<file path="config.mk">
export PLATFORM = asap7
export DESIGN_NAME = regfile_wb_arbiter_flat
export DESIGN_NICKNAME = d
export VERILOG_FILES = /design/src/rtl/regfile_wb_arbiter_pkg.sv /design/src/rtl/regfile_wb_arbiter_if.sv /design/src/rtl/regfile_wb_arbiter_rr.sv /design/src/rtl/regfile_wb_arbiter.sv /design/src/flat_wrapper.sv
export SDC_FILE = /design/constraint.sdc
export NUM_CORES = 1
export LEC_CHECK = 0
export ABC_AREA = 1
export ABC_CLOCK_PERIOD_IN_PS = 305
export BUFFER_PORTS_ARGS = -buffer_cell BUFx2_ASAP7_75t_R
export CAP_MARGIN = 20
export CORE_ASPECT_RATIO = 0.6
export CORE_UTILIZATION = 35
export CORNER = BC
export DETAILED_ROUTE_END_ITERATION = 6
export PLACE_DENSITY_LB_ADDON = 0.2
export SLEW_MARGIN = 15
export SYNTH_ARGS = -nofsm -noshare
export SYNTH_HDL_FRONTEND = slang
export SYNTH_HIERARCHICAL = 1
export SYNTH_MINIMUM_KEEP_SIZE = 0
export SYNTH_SLANG_ARGS = --single-unit
export TNS_END_PERCENT = 50
</file>
<file path="constraint.sdc">
# times in ps, capacitances in fF
create_clock -name clk -period 305 [get_ports clk]
set_input_delay 15.25 -clock clk [delete_from_list [all_inputs] [get_ports clk]]
set_output_delay 15.25 -clock clk [all_outputs]
set_load 2 [all_outputs]
</file>
<file path="src/rtl/regfile_wb_arbiter_pkg.sv">
`default_nettype none
// ============================================================================
// Module  : regfile_pkg
// Brief   : Shared sizes and types for the regfile writeback arbiter.
// Revision: 1.0  initial release
// ============================================================================
package regfile_pkg;

    localparam int NREQ  = 3;
    localparam int NREGS = 16;
    localparam int AW    = $clog2(NREGS);
    localparam int DW    = 16;

    typedef logic [AW-1:0] reg_idx_t;
    typedef logic [DW-1:0] reg_data_t;

endpackage
`default_nettype wire

</file>
<file path="src/rtl/regfile_wb_arbiter_if.sv">
`default_nettype none
// ============================================================================
// Module  : regfile_wb_arbiter_if
// Brief   : Per-source writeback valid/ready bus into the regfile arbiter.
// Revision: 1.0  initial release
// ============================================================================
interface regfile_wb_arbiter_if #(
    parameter int NREQ = regfile_pkg::NREQ
);

    logic [NREQ-1:0]       req_valid;
    regfile_pkg::reg_idx_t  req_dest [NREQ];
    regfile_pkg::reg_data_t req_data [NREQ];
    logic [NREQ-1:0]       req_ready;

    modport master (
        output req_valid,
        output req_dest,
        output req_data,
        input  req_ready
    );

    modport slave (
        input  req_valid,
        input  req_dest,
        input  req_data,
        output req_ready
    );

endinterface
`default_nettype wire

</file>
<file path="src/rtl/regfile_wb_arbiter_rr.sv">
`default_nettype none
// ============================================================================
// Module  : rr_arbiter
// Brief   : Round-robin one-hot arbiter; search starts at the stored pointer.
// Revision: 1.0  initial release
// ============================================================================
module rr_arbiter #(
    parameter  int N  = 3,
    localparam int PW = (N > 1) ? $clog2(N) : 1
) (
    input  wire logic          clk,
    input  wire logic          rst,
    input  wire logic [N-1:0]  valid,
    input  wire logic          advance,
    output logic      [N-1:0]  grant,
    output logic      [PW-1:0] ptr
);

    logic [PW-1:0] rPtr;
    logic [PW-1:0] wIdx;
    logic [PW-1:0] wWin;
    logic [PW-1:0] wNext;
    logic          wFound;

    always_comb begin
        grant  = '0;
        wIdx   = '0;
        wWin   = '0;
        wFound = 1'b0;
        for (int k = 0; k < N; k++) begin
            wIdx = PW'((int'(rPtr) + k) % N);
            if (!wFound && valid[wIdx]) begin
                grant[wIdx] = 1'b1;
                wWin        = wIdx;
                wFound      = 1'b1;
            end
        end
        wNext = PW'((int'(wWin) + 1) % N);
    end

    always_ff @(posedge clk or negedge rst) begin
        if (!rst) begin
            rPtr <= '0;
        end else if (advance && wFound) begin
            rPtr <= wNext;
        end
    end

    assign ptr = rPtr;

endmodule
`default_nettype wire

</file>
<file path="src/rtl/regfile_wb_arbiter.sv">
`default_nettype none
// ============================================================================
// Module  : regfile_wb_arbiter
// Brief   : Round-robin share of the regfile write port plus busy scoreboard.
// Revision: 1.0  initial release
// ============================================================================
module regfile_wb_arbiter
    import regfile_pkg::*;
#(
    parameter int NREQ = regfile_pkg::NREQ
) (
    input  wire logic             clk,
    input  wire logic             rst,
    regfile_wb_arbiter_if.slave   wb,
    input  wire logic             rsv_valid,
    input  wire reg_idx_t         rsv_dest,
    output logic                  rsv_ok,
    input  wire reg_idx_t         rd_src1,
    input  wire reg_idx_t         rd_src2,
    output logic                  rd_hazard,
    output logic                  rf_we,
    output reg_idx_t              rf_dest,
    output reg_data_t             rf_wdata,
    output logic [NREGS-1:0]      busy_vec,
    output logic                  err_unrsv
);

    localparam int PW = (NREQ > 1) ? $clog2(NREQ) : 1;

    logic [NREQ-1:0]  wGrant;
    logic [NREQ-1:0]  wReady;
    logic [PW-1:0]    wPtr;
    logic             wAny;
    reg_idx_t         wDest;
    reg_data_t        wData;
    logic             wRsvOk;

    logic [NREGS-1:0] rBusy;
    logic             rErr;
    logic             rWe;
    reg_idx_t         rDest;
    reg_data_t        rData;

    rr_arbiter #(.N(NREQ)) u_rr (
        .clk     (clk),
        .rst     (rst),
        .valid   (wb.req_valid),
        .advance (wAny),
        .grant   (wGrant),
        .ptr     (wPtr)
    );

    // Ready is masked asynchronously so no transfer can be seen during reset.
    assign wReady       = wGrant & {NREQ{rst}};
    assign wb.req_ready = wReady;

    always_comb begin
        wAny  = |wReady;
        wDest = '0;
        wData = '0;
        for (int i = 0; i < NREQ; i++) begin
            if (wReady[i]) begin
                wDest = wb.req_dest[i];
                wData = wb.req_data[i];
            end
        end
    end

    // A reservation colliding with this cycle's clear is refused; the clear wins.
    assign wRsvOk    = rsv_valid && !rBusy[rsv_dest] && !(wAny && (wDest == rsv_dest));
    assign rsv_ok    = wRsvOk;
    assign rd_hazard = rBusy[rd_src1] | rBusy[rd_src2];

    always_ff @(posedge clk or negedge rst) begin
        if (!rst) begin
            rBusy <= '0;
            rErr  <= 1'b0;
            rWe   <= 1'b0;
            rDest <= '0;
            rData <= '0;
        end else begin
            rWe <= wAny;
            if (wAny) begin
                rBusy[wDest] <= 1'b0;
                rDest        <= wDest;
                rData        <= wData;
                if (!rBusy[wDest]) begin
                    rErr <= 1'b1;
                end
            end
            if (wRsvOk) begin
                rBusy[rsv_dest] <= 1'b1;
            end
        end
    end

    assign rf_we     = rWe;
    assign rf_dest   = rDest;
    assign rf_wdata  = rData;
    assign busy_vec  = rBusy;
    assign err_unrsv = rErr;

endmodule
`default_nettype wire

</file>
<file path="src/flat_wrapper.sv">
// flat-port wrapper written by rule: the top's interface ports become plain ports
module regfile_wb_arbiter_flat import regfile_pkg::*;
#(
    parameter int NREQ = regfile_pkg::NREQ
)
  (clk, rst, rsv_valid, rsv_dest, rsv_ok, rd_src1, rd_src2, rd_hazard, rf_we, rf_dest, rf_wdata, busy_vec, err_unrsv, wb_req_valid, wb_req_dest, wb_req_data, wb_req_ready);
  regfile_wb_arbiter_if #(.NREQ(NREQ)) wb_i ();
  input  wire logic clk;
  input  wire logic rst;
  input  wire logic rsv_valid;
  input  wire reg_idx_t rsv_dest;
  output logic rsv_ok;
  input  wire reg_idx_t rd_src1;
  input  wire reg_idx_t rd_src2;
  output logic rd_hazard;
  output logic rf_we;
  output reg_idx_t rf_dest;
  output reg_data_t rf_wdata;
  output logic [NREGS-1:0] busy_vec;
  output logic err_unrsv;
  input wire logic [$bits(wb_i.req_valid)-1:0] wb_req_valid;
  input wire logic [$bits(wb_i.req_dest)-1:0] wb_req_dest;
  input wire logic [$bits(wb_i.req_data)-1:0] wb_req_data;
  output wire logic [$bits(wb_i.req_ready)-1:0] wb_req_ready;
  assign wb_i.req_valid = wb_req_valid;
  assign wb_i.req_dest = {>>{wb_req_dest}};
  assign wb_i.req_data = {>>{wb_req_data}};
  assign wb_req_ready = wb_i.req_ready;
  regfile_wb_arbiter #(.NREQ(NREQ)) u_core (.clk(clk), .rst(rst), .wb(wb_i), .rsv_valid(rsv_valid), .rsv_dest(rsv_dest), .rsv_ok(rsv_ok), .rd_src1(rd_src1), .rd_src2(rd_src2), .rd_hazard(rd_hazard), .rf_we(rf_we), .rf_dest(rf_dest), .rf_wdata(rf_wdata), .busy_vec(busy_vec), .err_unrsv(err_unrsv));
endmodule
</file>
== After elaboration in Yosys (flattened, before gate mapping) ==
Cells that the tools add are included.

* Flip-flop bits (word level): 40
* Bits in latches: 0
* Memory bits (writable): 0
* Bits in read-only memories: 0
* Input bits: 78
* Logic and storage cells: 92
* Memories: 0

* $add $sub $neg: 3
* $mul: 0
* Div/mod/pow operators: 4
* $lt $le $gt $ge: 12
* Equal/unequal tests: 1
* Shift operators: 0
* Mux-type cells: 41
* Bitwise operators: 8
* Reductions and logical operators: 17

{| class="wikitable"
|+ Operators with widths
! cell !! number
|-
| 32-bit by 3-bit remainder unit with 32-bit output, second input constant || 3
|-
| 16-bit two-way mux || 5
|-
| 3-bit by 3-bit remainder unit with 32-bit output, second input constant || 1
|-
| 4-bit by 5-bit less-than comparator with 1-bit output, second input constant || 4
|-
| 16-bit AND || 1
|-
| 1-bit binary-select mux with 4-bit select || 4
|-
| 16-bit NOT || 1
|-
| 16-bit bitwise OR || 1
|-
| 1-bit two-way mux || 15
|-
| 4-bit two-way mux || 3
|-
| 1-bit logical AND || 11
|-
| 2-bit by 3-bit less-than comparator with 1-bit output, second input constant || 3
|-
| 3-bit two-way mux || 3
|-
| 1-bit demux with 4-bit select || 2
|-
| 4-bit by 1-bit greater-or-equal comparator with 1-bit output, second input constant || 2
|-
| 2-bit by 1-bit adder with 3-bit output, second input constant || 2
|-
| 1-bit binary-select mux with 2-bit select || 3
|-
| 1-bit demux with 2-bit select || 3
|-
| 2-bit by 1-bit greater-or-equal comparator with 1-bit output, second input constant || 3
|-
| 2-bit two-way mux || 3
|-
| 3-bit bitwise OR || 2
|-
| 4-bit equality test || 1
|-
| 1-bit zero test || 4
|-
| 2-bit by 2-bit adder with 3-bit output, second input constant || 1
|-
| other kinds (5) || 5
|}

== Logic depth before layout (Yosys ltp) ==
Gate-level depths: netlist of run 1.

* Depth in word-level cells: 23
* Depth in mapped cells: 21
* Gate-level depth less buffers: 19

== Hierarchy ==
The synthesis of run 1 kept the hierarchy.

{| class="wikitable"
|+ Modules (own cells, without submodules)
! module !! instances !! cells each !! area an instance (sq um) !! sequential area each (sq um)
|-
| regfile_wb_arbiter || 1 || 370 || 45.956 || 14.405
|-
| rr_arbiter || 1 || 43 || 4.782 || 0.758
|}

== Worst setup path before layout of run 1 ==
No wires, ideal clock.

* Path kind: flip-flop to flip-flop
* From: reg u_core.u_rr.rPtr[0], in the netlist u_core/u_rr/ptr[0]
* To: reg u_core.rBusy[11], in the netlist u_core/busy_vec[11]
* Arrival time: 344.8 ps
* Required time: 298.7 ps
* Slack: -46.1 ps
* Cell stages (with the launch flop): 19
* Buffers on the path: 2
* Clock period less this slack: 351.1 ps
* Cell sequence: DFFASRHQNx1 -> INVx4 -> NAND2x1 -> NOR2x1 -> NOR2x1 -> NAND2x2 -> NOR2x2 -> AOI21x1 -> NAND2x2 -> BUFx2 -> NAND2x1 -> AND2x2 -> NAND2x2 -> INVx2 -> AO21x1 -> OR3x1 -> OAI21x1 -> BUFx6f -> OAI21x1

* Elaborated cells between the ends (all ways): 56

{| class="wikitable"
|+ RTL lines
! element !! RTL line !! text
|-
| start, declared || regfile_wb_arbiter_rr.sv:19 || <nowiki>logic [PW-1:0] rPtr;</nowiki>
|-
| start signal, assigned || regfile_wb_arbiter_rr.sv:45 || <nowiki>rPtr <= wNext;</nowiki>
|-
| 2-bit by 1-bit adder with 3-bit output / 3-bit by 3-bit remainder unit with 32-bit output (equally long branches) || regfile_wb_arbiter_rr.sv:31 || <nowiki>wIdx = PW'((int'(rPtr) + k) % N);</nowiki>
|-
| 32-bit by 3-bit remainder unit with 32-bit output, or another cell as far along || regfile_wb_arbiter_rr.sv:31 ||
|-
| 2-bit by 3-bit less-than comparator with 1-bit output (implied by the code), or another cell as far along || regfile_wb_arbiter_rr.sv:33 || <nowiki>grant[wIdx] = 1'b1;</nowiki>
|-
| 1-bit logical AND (implied by the code), or another cell as far along || regfile_wb_arbiter_rr.sv:33 ||
|-
| 1-bit two-way mux (implied by the code), or another cell as far along || regfile_wb_arbiter_rr.sv:33 ||
|-
| 1-bit demux with 2-bit select, or another cell as far along || regfile_wb_arbiter_rr.sv:33 ||
|-
| 3-bit bitwise OR (no line) / 1-bit two-way mux (equally long branches) || -- ||
|-
| 3-bit two-way mux / 1-bit zero test (equally long branches) || regfile_wb_arbiter_rr.sv:32 || <nowiki>if (!wFound && valid[wIdx]) begin</nowiki>
|-
| (+2 left out) || -- ||
|-
| named net u_core.wGrant[1] || regfile_wb_arbiter.sv:30 || <nowiki>logic [NREQ-1:0] wGrant;</nowiki>
|-
| (+4 left out) || -- ||
|-
| 1-bit logical AND (implied by the code) || regfile_wb_arbiter.sv:84 || <nowiki>rBusy[wDest] <= 1'b0;</nowiki>
|-
| 1-bit two-way mux (implied by the code) || regfile_wb_arbiter.sv:84 ||
|-
| 1-bit demux with 4-bit select || regfile_wb_arbiter.sv:84 ||
|-
| 16-bit NOT (no line) || -- ||
|-
| 16-bit AND (no line) || -- ||
|-
| 16-bit two-way mux || regfile_wb_arbiter.sv:83 || <nowiki>if (wAny) begin</nowiki>
|-
| 16-bit bitwise OR (no line) || -- ||
|-
| 16-bit two-way mux * || regfile_wb_arbiter.sv:91 || <nowiki>if (wRsvOk) begin</nowiki>
|-
| end signal, assigned || regfile_wb_arbiter.sv:76 || <nowiki>rBusy <= '0;</nowiki>
|-
| end signal, assigned by index || regfile_wb_arbiter.sv:84 ||
|-
| end signal, assigned by index || regfile_wb_arbiter.sv:92 || <nowiki>rBusy[rsv_dest] <= 1'b1;</nowiki>
|-
| end, declared || regfile_wb_arbiter.sv:38 || <nowiki>logic [NREGS-1:0] rBusy;</nowiki>
|}

Mark *: on every way through the listed nets, which the timed path passes. The rest lies on a longest branch. The select of a mux whose other input is x is not followed.
A chain may end at the register's enable or synchronous reset.

== Worst setup path in the final report of run 1 ==
* From: reg u_core.u_rr.rPtr[1], in the netlist u_core/u_rr/ptr[1]
* To: out rsv_ok

* Elaborated cells between the ends (all ways): 46

{| class="wikitable"
|+ RTL lines
! element !! RTL line !! text
|-
| 2-bit by 1-bit adder with 3-bit output / 3-bit by 3-bit remainder unit with 32-bit output (equally long branches) || regfile_wb_arbiter_rr.sv:31 ||
|-
| 32-bit by 3-bit remainder unit with 32-bit output, or another cell as far along || regfile_wb_arbiter_rr.sv:31 ||
|-
| 2-bit by 3-bit less-than comparator with 1-bit output (implied by the code), or another cell as far along || regfile_wb_arbiter_rr.sv:33 ||
|-
| 1-bit logical AND (implied by the code), or another cell as far along || regfile_wb_arbiter_rr.sv:33 ||
|-
| 1-bit two-way mux (implied by the code), or another cell as far along || regfile_wb_arbiter_rr.sv:33 ||
|-
| 1-bit demux with 2-bit select, or another cell as far along || regfile_wb_arbiter_rr.sv:33 ||
|-
| 3-bit bitwise OR (no line) / 1-bit two-way mux (equally long branches) || -- ||
|-
| 3-bit two-way mux / 1-bit zero test (equally long branches) || regfile_wb_arbiter_rr.sv:32 ||
|-
| 3-bit bitwise OR (no line) / 1-bit logical AND (equally long branches) || -- ||
|-
| 3-bit two-way mux * || regfile_wb_arbiter_rr.sv:32 ||
|-
| named net u_core.wGrant[1] || regfile_wb_arbiter.sv:30 ||
|-
| 3-bit AND * || regfile_wb_arbiter.sv:54 || <nowiki>assign wReady = wGrant & {NREQ{rst}};</nowiki>
|-
| 4-bit two-way mux (2 in a row) || regfile_wb_arbiter.sv:62 || <nowiki>if (wReady[i]) begin</nowiki>
|-
| 4-bit equality test || regfile_wb_arbiter.sv:70 || <nowiki>assign wRsvOk = rsv_valid && !rBusy[rsv_dest] && !(wAny && (wDest == rsv_dest));</nowiki>
|-
| 1-bit logical AND * || regfile_wb_arbiter.sv:70 ||
|-
| 1-bit zero test * || regfile_wb_arbiter.sv:70 ||
|-
| 1-bit logical AND * || regfile_wb_arbiter.sv:70 ||
|-
| end, declared || flat_wrapper.sv:12 || <nowiki>output logic rsv_ok;</nowiki>
|}

Marked as above.

==> results of run 1 <==
-- final cells by class --
cell class,count,area share (%)
multi-input combinational,278,41.60
timing repair buffer,256,26.88
clock inverter,1,0.1352
tie,40,2.317
tap,68,2.626
inverter,82,5.060
clock buffer,7,1.294
sequential,40,20.08
-- through the flow --
| stage | setup WS, ps | area (um2) | TNS [ps] |
|---|---|---|---|
| final | -46.94 | 75.50 | -358.0 |
| after global routing | -60.32 | 75.50 | -568.7 |
| after CTS | -50.81 | 74.68 | -465.3 |
| after detailed placement | -22.14 | 66.32 | -353.4 |
| after global placement | -16.00 | 66.32 | -251.4 |
| after floorplan | -36.01 | 52.56 | -539.9 |
-- metal layers --
layer  GRT usage [%]  routed length (um)
M6                 0                   0
M5             2.734                  92
M7                 0                   0
M3             16.55                 634
M2             22.98                 624
M4             2.486                 142
-- flip-flops by register name, indices dropped and copies added (netlist names) --
register and count:
u_core/busy_vec 16, u_core/err_unrsv 1, u_core/rf_dest 4, u_core/rf_wdata 16, u_core/rf_we 1, u_core/u_rr/ptr 2
-- timing repair --
item                                   4_1_cts  5_1_grt
gates cloned                                 2        0
endpoints found under the hold margin       29        0
setup endpoints to repair                   19       36
pin swaps                                   19       19
setup buffers                                8        5
hold buffers                                81        0
gates resized for setup                     12       21
-- cells by family (layout without fill, tap and decap cells) --
logic type	after synthesis	count (layout)
simple gates	138	139
compound gates	135	135
buf+inv	94	346
flops	40	40
xor+xnor	4	4
other cells	2	40
-- critical path, stage by stage (launching register included) --
cell,delay [ps]
DFFASRHQNx1,44
BUFx6f,20
XOR2x1,21
INVx2,11
NAND2x2,8
NAND2x2,11
NOR2x2,10
AOI21x1,16
NAND2x2,14
NAND2x2,19
OAI21x1,13
OAI21x1,19
BUFx3,17
NOR2x1,6
OR3x1,23
OAI21x1,13
INVx1,8
BUFx3,14
-- layout by cell type (no fill, tap or decap), drive strengths merged, types with 8 or more instances in the layout --
| cell | n |
|---|---|
| NOR2 | 52 |
| OAI22 | 16 |
| AO21 | 29 |
| TIEHI | 40 |
| OA21 | 10 |
| INV | 83 |
| AOI21 | 13 |
| NAND2 | 69 |
| BUF | 263 |
| OAI21 | 34 |
| AO22 | 8 |
| DFFASRHQN | 40 |
| AOI221 | 16 |
-- path summary, 6_finish.rpt --
kind	from	to	slack (ps)	cells past startpoint
max	u_core/u_rr/ptr[1]	rsv_ok	-47	17
min	rst	u_core/rf_wdata[10]	6	2
max reg2reg	u_core/u_rr/ptr[1]	u_core/busy_vec[15]	-22	19
min reg2reg	u_core/err_unrsv	u_core/err_unrsv	37	1
max in group asynchronous	rst	u_core/busy_vec[13]	274	3
min in group clk	wb_req_data[29]	u_core/rf_wdata[13]	8	5
-- where the power goes --
group	total, mW	internal, mW	leakage [nW]	switching [mW]
Clock	0.161	0.0862	0.919	0.0746
Combinational	1.54	0.711	35.2	0.827
Sequential	0.417	0.344	4.69	0.0736
==> results.txt, run 1 <==
Max Clock Skew -> 2.255 ps
CTS tree -> done
P_leak -> 40.81 nW
Post-DP HPWL -> 1146 um
Fmax -> 2841 MHz
total wire length -> 1495 um
H-tree levels -> 2
CP Max Fanout -> 6
Synth Instances -> 413
VDD IR-drop max -> 7.065 mV
Critical Path RT -> 290 ps
status -> finished with violations
Via density -> 6.532
# DRC -> 0
Ys Warns -> 34
Yosys top cell area share -> 29.89%
first-pass GRT wire length -> 2309 um
Num CTS Buffers -> 5
Area contributors post-synth -> DFFASRHQNx1 (30%), NAND2x1 (11%), NOR2x1 (8.6%)
Worst Setup End Kind -> output pin
simple-gate share of the synthesized area -> 25.78%
Mapped Area -> 50.74 um2
Iter 0 DRT Violations -> 85
xor/xnor share of the synthesized area -> 1.322%
initial core utilization -> 35.66%
final net count -> 781
sequential share of the synthesized area -> 29.89%
CTS sink cnt -> 40
fillcell total -> 788
Seq cells post-synth -> 40
most frequent cell after synthesis -> INVx1
Antenna Cells -> 0
core area -> 142.3 um2
drt pass-1 iters -> 4
worst setup path category -> flip-flop to output pin
Power Dens Cells -> 28020 mW/mm2
Critical Path Source Type -> flip-flop
crit path time final -> 351.9 ps
I/O Buffers -> 120
RSZ-0062 raised after global routing -> true
I/O Pins -> 121
largest net degree at the start of global routing -> 28
placed cell count -> 671
area leader, netlist -> DFFASRHQNx1
total power -> 2.116 mW
Tcrit/Tclk final -> 115.4%
post-DR wirelength/cell -> 1.937 um
synth cell count leaders -> INVx1 (77), NAND2x1 (63), NOR2x1 (50), DFFASRHQNx1 (40), OAI21x1 (34)
number of global-route vias before repair -> 4834
Worst-Skew Late Latency -> 43 ps
die height -> 11.33 um
actual slew at the worst max-slew pin -> 68.06 ps
maximum clock path buffer count -> 2
FFs w/ async S/R, synth -> 100.0%
largest family of logic cells by synthesized area -> compound AO/OA/AOI/OAI gates
post-synthesis compound-gate area fraction -> 33.36%
footprint of the multi-input gates -> 31.41 um2
Hold WC Path Type -> input port to async pin
Total Routing Usage GR -> 9.147%
Die ar. -> 198.7 um2
worst endpoint data arrival time -> 337 ps
final cell utilization of the core -> 53.06%
CTS root buffer -> BUFx4
worst hold slack -> 6.316 ps
adder and majority gate portion of the synthesized area -> 0%
Max Transition Viols Final -> 0
final hold violation count -> 0
ANT nets after route -> 0
violated checks -> negative setup slack
Congestion Overflow GR -> 0
ys flop type -> DFFASRHQNx1
share of cells above drive strength 1 -> 44.03%
row count -> 34
Avg Synthesized Cell Area -> 0.1229 um2
Synth cell types -> 32
max cap viols -> 0
Vias -> 5043
gpl congestion -> 0.5877
Slew headroom -> 78.73%
Finished Layout Cells -> 772
die width -> 17.54 um
Reg area -> 15.16 um2
Clock Pin Slew Worst Setup and Hold Paths -> 20 ps
Area Overhead vs Synth -> 48.79%
final setup fails -> 19
Final WS setup -> -46.94 ps
(Power assumes the default switching activity.)
==> inputs of run 2 (changes only) <==
Settings changed: CORE_UTILIZATION 35 to 48.
==> run 2 against run 1 <==
Net effect:
- critical path depth rose by 1
- design area is 1.4% lower
- highest routed layer unchanged
- hold slack got worse by 5.1 ps
- sequential cell count unchanged
- the flow still finishes with violations (negative setup slack)
- non-clock buffer count decreased by 2
- maximum frequency increased by 0.30%
- critical path type unchanged
- combinational power hardly changed
- clock-buffer cell count is the same
- via count up 2.0%
- die area fell by 23%
==> results.txt, run 2 (synthesized netlist as in run 1, its figures left out) <==
Via density -> 6.784 (+3.8%)
core area -> 103.6 um2 (-27%)
P_leak -> 40.16 nW (-1.6%)
Max Transition Viols Final -> 0 (unchanged)
largest net degree at the start of global routing -> 23 (-18%)
max cap viols -> 0 (unchanged)
CTS sink cnt -> 40 (unchanged)
row count -> 29 (-15%)
Place WS -> -18.23 ps (+3.912 ps)
CTS tree -> done
Post-DP HPWL -> 1130 um (-1.4%)
ANT nets after route -> 0 (unchanged)
Reg area -> 15.16 um2 (unchanged)
H-tree levels -> 2 (unchanged)
commonest non-fill, non-tap cell in the layout -> BUFx2
Critical Path RT -> 290 ps (about the same)
Setup TNS -> -503.6 ps (-145.6 ps)
maximum clock path buffer count -> 2 (unchanged)
fillcell total -> 499 (-37%)
most frequent cells in the layout -> BUFx2 (196), INVx1 (76), NAND2x1 (60), NOR2x1 (50), BUFx3 (47)
Worst Setup End Kind -> output pin
Clock Pin Slew Worst Setup and Hold Paths -> 18 ps (-3 ps)
RSZ-0062 raised after global routing -> true
Congestion Overflow GR -> 0 (unchanged)
die height -> 9.964 um (-12%)
VDD IR-drop max -> 10.42 mV (+48%)
violated checks -> negative setup slack
placed cell count -> 664 (-1.0%)
I/O Buffers -> 120 (unchanged)
Power Dens Cells -> 27720 mW/mm2 (-1.1%)
design area -> 74.46 um2 (-1.4%)
Die ar. -> 152.2 um2 (-23%)
final setup fails -> 20 (+1)
crit path time final -> 350.9 ps (-1.039 ps)
setup slack, reg-to-reg -> -37 ps (-15 ps)
Area Overhead vs Synth -> 46.75%
Fmax -> 2850 MHz (+0.30%)
I/O Pins -> 121 (unchanged)
Worst-Skew Late Latency -> 43 ps (about the same)
Finished Layout Cells -> 758 (-1.8%)
final net count -> 778 (-0.38%)
final hold violation count -> 0 (unchanged)
number of global-route vias before repair -> 4881 (+0.97%)
footprint of the multi-input gates -> 30.98 um2 (-1.3%)
worst setup path category -> flip-flop to output pin
# DRC -> 0 (unchanged)
Tcrit/Tclk final -> 115.1% (-0.34 points)
Total Routing Usage GR -> 12.44% (+3.3 points)
CTS root buffer -> BUFx4
Vias -> 5142 (+2.0%)
initial core utilization -> 48.98% (+13 points)
actual slew at the worst max-slew pin -> 67.17 ps (-0.8893 ps)
gpl congestion -> 0.5971 (+1.6%)
Hold WC Path Type -> input port to flip-flop
status -> finished with violations
Iter 0 DRT Violations -> 88 (+3.5%)
die width -> 15.27 um (-13%)
Area after DPL -> 66.41 um2 (+0.13%)
total wire length -> 1531 um (+2.4%)
Final WS setup -> -45.90 ps (+1.039 ps)
Slew headroom -> 79.01% (+0.28 points)
CP Max Fanout -> 5 (-1)
worst endpoint data arrival time -> 336 ps (about the same)
worst hold slack -> 1.217 ps (-5.100 ps)
drt pass-1 iters -> 3 (-1)
Critical Path Source Type -> flip-flop
Antenna Cells -> 0 (unchanged)
post-DR wirelength/cell -> 2.020 um (+4.3%)
Num CTS Buffers -> 5 (unchanged)
first-pass GRT wire length -> 2367 um (+2.5%)
share of cells above drive strength 1 -> 42.29% (-1.7 points)
Max Clock Skew -> 3.040 ps (+0.7849 ps)
-- run 2: cell types whose count changed in the layout (fill, tap and decap cells not counted), sizes merged --
cell   previous run  this run
INV              83        82
BUF             263       261
NAND2            69        68
-- run 2: power by group --
part	switching [mW]	internal (mW)	total, mW
clock network	0.0667	0.0657	0.132
logic	0.808	0.700	1.51
registers	0.0798	0.344	0.424
total	0.955	1.11	2.06
-- run 2: cell type report --
class                   count  area share (%)
multi-input cells         277           41.61
well taps                  58           2.271
flip-flops and latches     40           20.36
clock buffers               7           1.097
inverters                  82           5.032
repair buffers            254           27.28
tie cells                  40           2.350
-- run 2: timing repair --
item,in CTS,in global routing
setup buffers,9,1
hold buffers,75,1
setup endpoints to repair,19,36
endpoints found under the hold margin,24,1
pin swaps,14,8
resized for setup,9,5
gates cloned,1,0
-- run 2: per-stage QoR --
stage	power (mW)	util, %
final	2.064	71.88
after global routing	2.134	71.88
after global placement	1.710	64.11
after floorplan	1.321	-
after detailed placement	1.723	64.11
after CTS	2.024	71.50
-- run 2: final timing paths --
path | from | endpoint | depth (start not counted)
max reg2reg | u_core/u_rr/ptr[0] | u_core/err_unrsv | 22
min in group asynchronous | rst | u_core/busy_vec[10] | 2
max | u_core/u_rr/ptr[0] | rsv_ok | 18
min reg2reg | u_core/err_unrsv | u_core/err_unrsv | 1
max in group asynchronous | rst | u_core/u_rr/ptr[0] | 3
min | wb_req_data[17] | u_core/rf_wdata[1] | 4
-- run 2: per-layer routing --
metal	vias up	track usage, %	routed length, um
M7	-	0	0
M6	0	0	0
M5	0	4.125	93
M4	105	3.804	226
M3	450	22.95	669
M2	2690	30.12	541
M1	1897	-	-
-- run 2: critical path: stages, from the launching register on --
cell	delay (ps)
DFFASRHQNx1	58
INVx4	12
NAND2x2	12
NOR2x1	11
NOR2x1	14
NAND2x2	9
NOR2x2	11
AOI21x1	15
NAND2x2	19
NOR2x1	15
NAND2x1	14
INVx1	8
OAI21x1	13
BUFx6f	15
NOR2x1	6
OR3x1	23
OAI21x1	14
INVx1	7
BUFx3	14
==> inputs of run 3 (changes only) <==
Settings changed: SKIP_CTS_REPAIR_TIMING from default to 1.
==> run 3 against run 2 <==
Net effect:
- the run ends with negative hold slack, negative setup slack unresolved
- die area did not move
- global-route usage fell by 1.4 points
- core utilization rose by 0.58 points
- clock power barely moved
- critical path type unchanged
- critical endpoint unchanged
==> results.txt, run 3 (synthesized netlist as in run 1, its figures left out) <==
Critical Path Source Type -> flip-flop
Final WS setup -> -53.97 ps (-8.068 ps)
VDD IR-drop max -> 9.413 mV (-9.7%)
RSZ-0062 raised after global routing -> true
crit path time final -> 359.0 ps (+8.068 ps)
# DRC -> 0 (unchanged)
die width -> 15.27 um (unchanged)
Num CTS Buffers -> 5 (unchanged)
Fmax -> 2786 MHz (-2.2%)
Slew headroom -> 78.59% (-0.42 points)
clock network fraction of total power -> 6.4% (about the same)
GRT busiest layer -> M2
first-pass GRT wire length -> 2117 um (-11%)
row count -> 29 (unchanged)
Die ar. -> 152.2 um2 (unchanged)
Worst-Skew Late Latency -> 43 ps (about the same)
Max Clock Skew -> 2.439 ps (-0.6009 ps)
Place WS -> -18.23 ps (unchanged)
final setup fails -> 18 (-10%)
I/O Buffers -> 120 (unchanged)
Tcrit/Tclk final -> 117.7% (+2.6 points)
M2 Use GR -> 27.56% (-2.6 points)
Post-DP HPWL -> 1130 um (unchanged)
GRT M4 Usage -> 4.355% (+0.55 points)
Clock Pin Slew Worst Setup and Hold Paths -> 18 ps (about the same)
H-tree levels -> 2 (unchanged)
CTS sink cnt -> 40 (unchanged)
violated checks -> negative hold slack, negative setup slack
share of cells above drive strength 1 -> 43.58% (+1.3 points)
maximum clock path buffer count -> 2 (unchanged)
Max Transition Viols Final -> 0 (unchanged)
Area after DPL -> 66.41 um2 (unchanged)
Int Power -> 1.098 mW (-1.0%)
CTS root buffer -> BUFx4
placed cell count -> 664 (unchanged)
Area Overhead vs Synth -> 47.93%
Finished Layout Cells -> 767 (+1.2%)
Worst Setup End Kind -> output pin
Reg area -> 15.16 um2 (unchanged)
worst hold slack -> -0.4460 ps (-1.663 ps)
status -> finished with violations
CP Max Fanout -> 5 (unchanged)
fillcell total -> 489 (-2.0%)
Antenna Cells -> 0 (unchanged)
Power Dens Cells -> 27370 mW/mm2 (-1.3%)
most frequent cells in the layout -> BUFx2 (195), INVx1 (72), NAND2x1 (60), BUFx3 (58), NOR2x1 (49)
Vias -> 5238 (+1.9%)
largest net degree at the start of global routing -> 23 (unchanged)
max cap viols -> 0 (unchanged)
commonest non-fill, non-tap cell in the layout -> BUFx2
Min-Delay Path Depth -> 4 (unchanged)
footprint of the multi-input gates -> 31.06 um2 (+0.24%)
drt pass-1 iters -> 4 (+1)
Iter 0 DRT Violations -> 83 (-5.7%)
Critical Path RT -> 290 ps (about the same)
gpl congestion -> 0.5971 (unchanged)
ANT nets after route -> 0 (unchanged)
die height -> 9.964 um (unchanged)
core area -> 103.6 um2 (unchanged)
final hold violation count -> 1 (+1)
worst endpoint data arrival time -> 344 ps (+8 ps)
actual slew at the worst max-slew pin -> 68.52 ps (+1.351 ps)
design area -> 75.06 um2 (+0.80%)
Hold WC Path Type -> input port to flip-flop
post-DR wirelength/cell -> 2.037 um (+0.83%)
P_leak -> 40.88 nW (+1.8%)
power share of the combinational group -> 73.0% (about the same)
Congestion Overflow GR -> 0 (unchanged)
Reg2Reg Depth -> 18 (-18%)
Total Routing Usage GR -> 11.03% (-1.4 points)
Seq pwr share -> 20.6% (about the same)
total net switching power -> 0.9561 mW (+0.16%)
total wire length -> 1562 um (+2.0%)
I/O Pins -> 121 (unchanged)
final net count -> 787 (+1.2%)
M3 Use GR -> 18.35% (-4.6 points)
Via density -> 6.829 (+0.67%)
number of global-route vias before repair -> 4326 (-11%)
switching fraction of total power -> 46.54% (+0.29 points)
initial core utilization -> 48.98% (unchanged)
CTS tree -> done
worst setup path category -> flip-flop to output pin
[run 3: through the flow]
| step | utilization (%) | total power [mW] | TNS [ps] |
|---|---|---|---|
| 2_1_floorplan | - | 1.321 | -539.9 |
| 3_3_place_gp | 64.11 | 1.710 | -225.8 |
| 3_5_place_dp | 64.11 | 1.723 | -298.3 |
| 4_1_cts | 64.90 | 1.853 | -418.9 |
| 5_1_grt | 72.46 | 2.125 | -692.1 |
| 6_report | 72.46 | 2.055 | -477.4 |
[run 3: final cells by class]
type | count | share of cell area (%)
clock buffer | 7 | 1.088
inverter | 82 | 5.089
multi-input combinational | 278 | 41.38
sequential | 40 | 20.20
tap | 58 | 2.253
tie | 40 | 2.331
timing repair buffer | 262 | 27.66
[run 3: critical path: stages, from the launching register on]
cell         delay [ps]
DFFASRHQNx1          59
INVx4                13
NAND2x2               8
NOR2x1               10
NOR2x1               14
NAND2x2              12
NOR2x2               11
AOI21x1              10
NAND2x1              14
NAND2x1              24
BUFx3                20
OAI21x1               9
OAI21x1              14
XOR2x2               27
NOR2x1                8
INVx1                 8
OAI21x1              12
INVx1                 9
BUFx3                14
[run 3: final timing paths]
path                                     from             endpoint  slack, ps
max                        u_core/u_rr/ptr[0]               rsv_ok        -54
min                           wb_req_data[39]   u_core/rf_wdata[7]       -0.4
max reg2reg                u_core/u_rr/ptr[0]  u_core/busy_vec[12]        -30
min reg2reg                  u_core/err_unrsv     u_core/err_unrsv         38
max in group asynchronous                 rst   u_core/u_rr/ptr[1]        272
min in group asynchronous                 rst   u_core/rf_wdata[6]          3
[run 3: power groups by stage]
stage | clock (mW) | combinational [mW] | sequential (mW)
after global routing | 0.138 | 1.56 | 0.429
after floorplan | 0 | 0.904 | 0.418
after CTS | 0.132 | 1.30 | 0.422
after detailed placement | 0 | 1.30 | 0.427
final | 0.131 | 1.50 | 0.423
after global placement | 0 | 1.28 | 0.426
[run 3: routing by layer]
metal	wire length, um	vias to the layer above	part of all wire [%]
M7	0	-	0
M6	3	0	0.19
M5	105	4	6.7
M4	246	121	16
M3	667	494	43
M2	539	2702	35
M1	-	1917	-
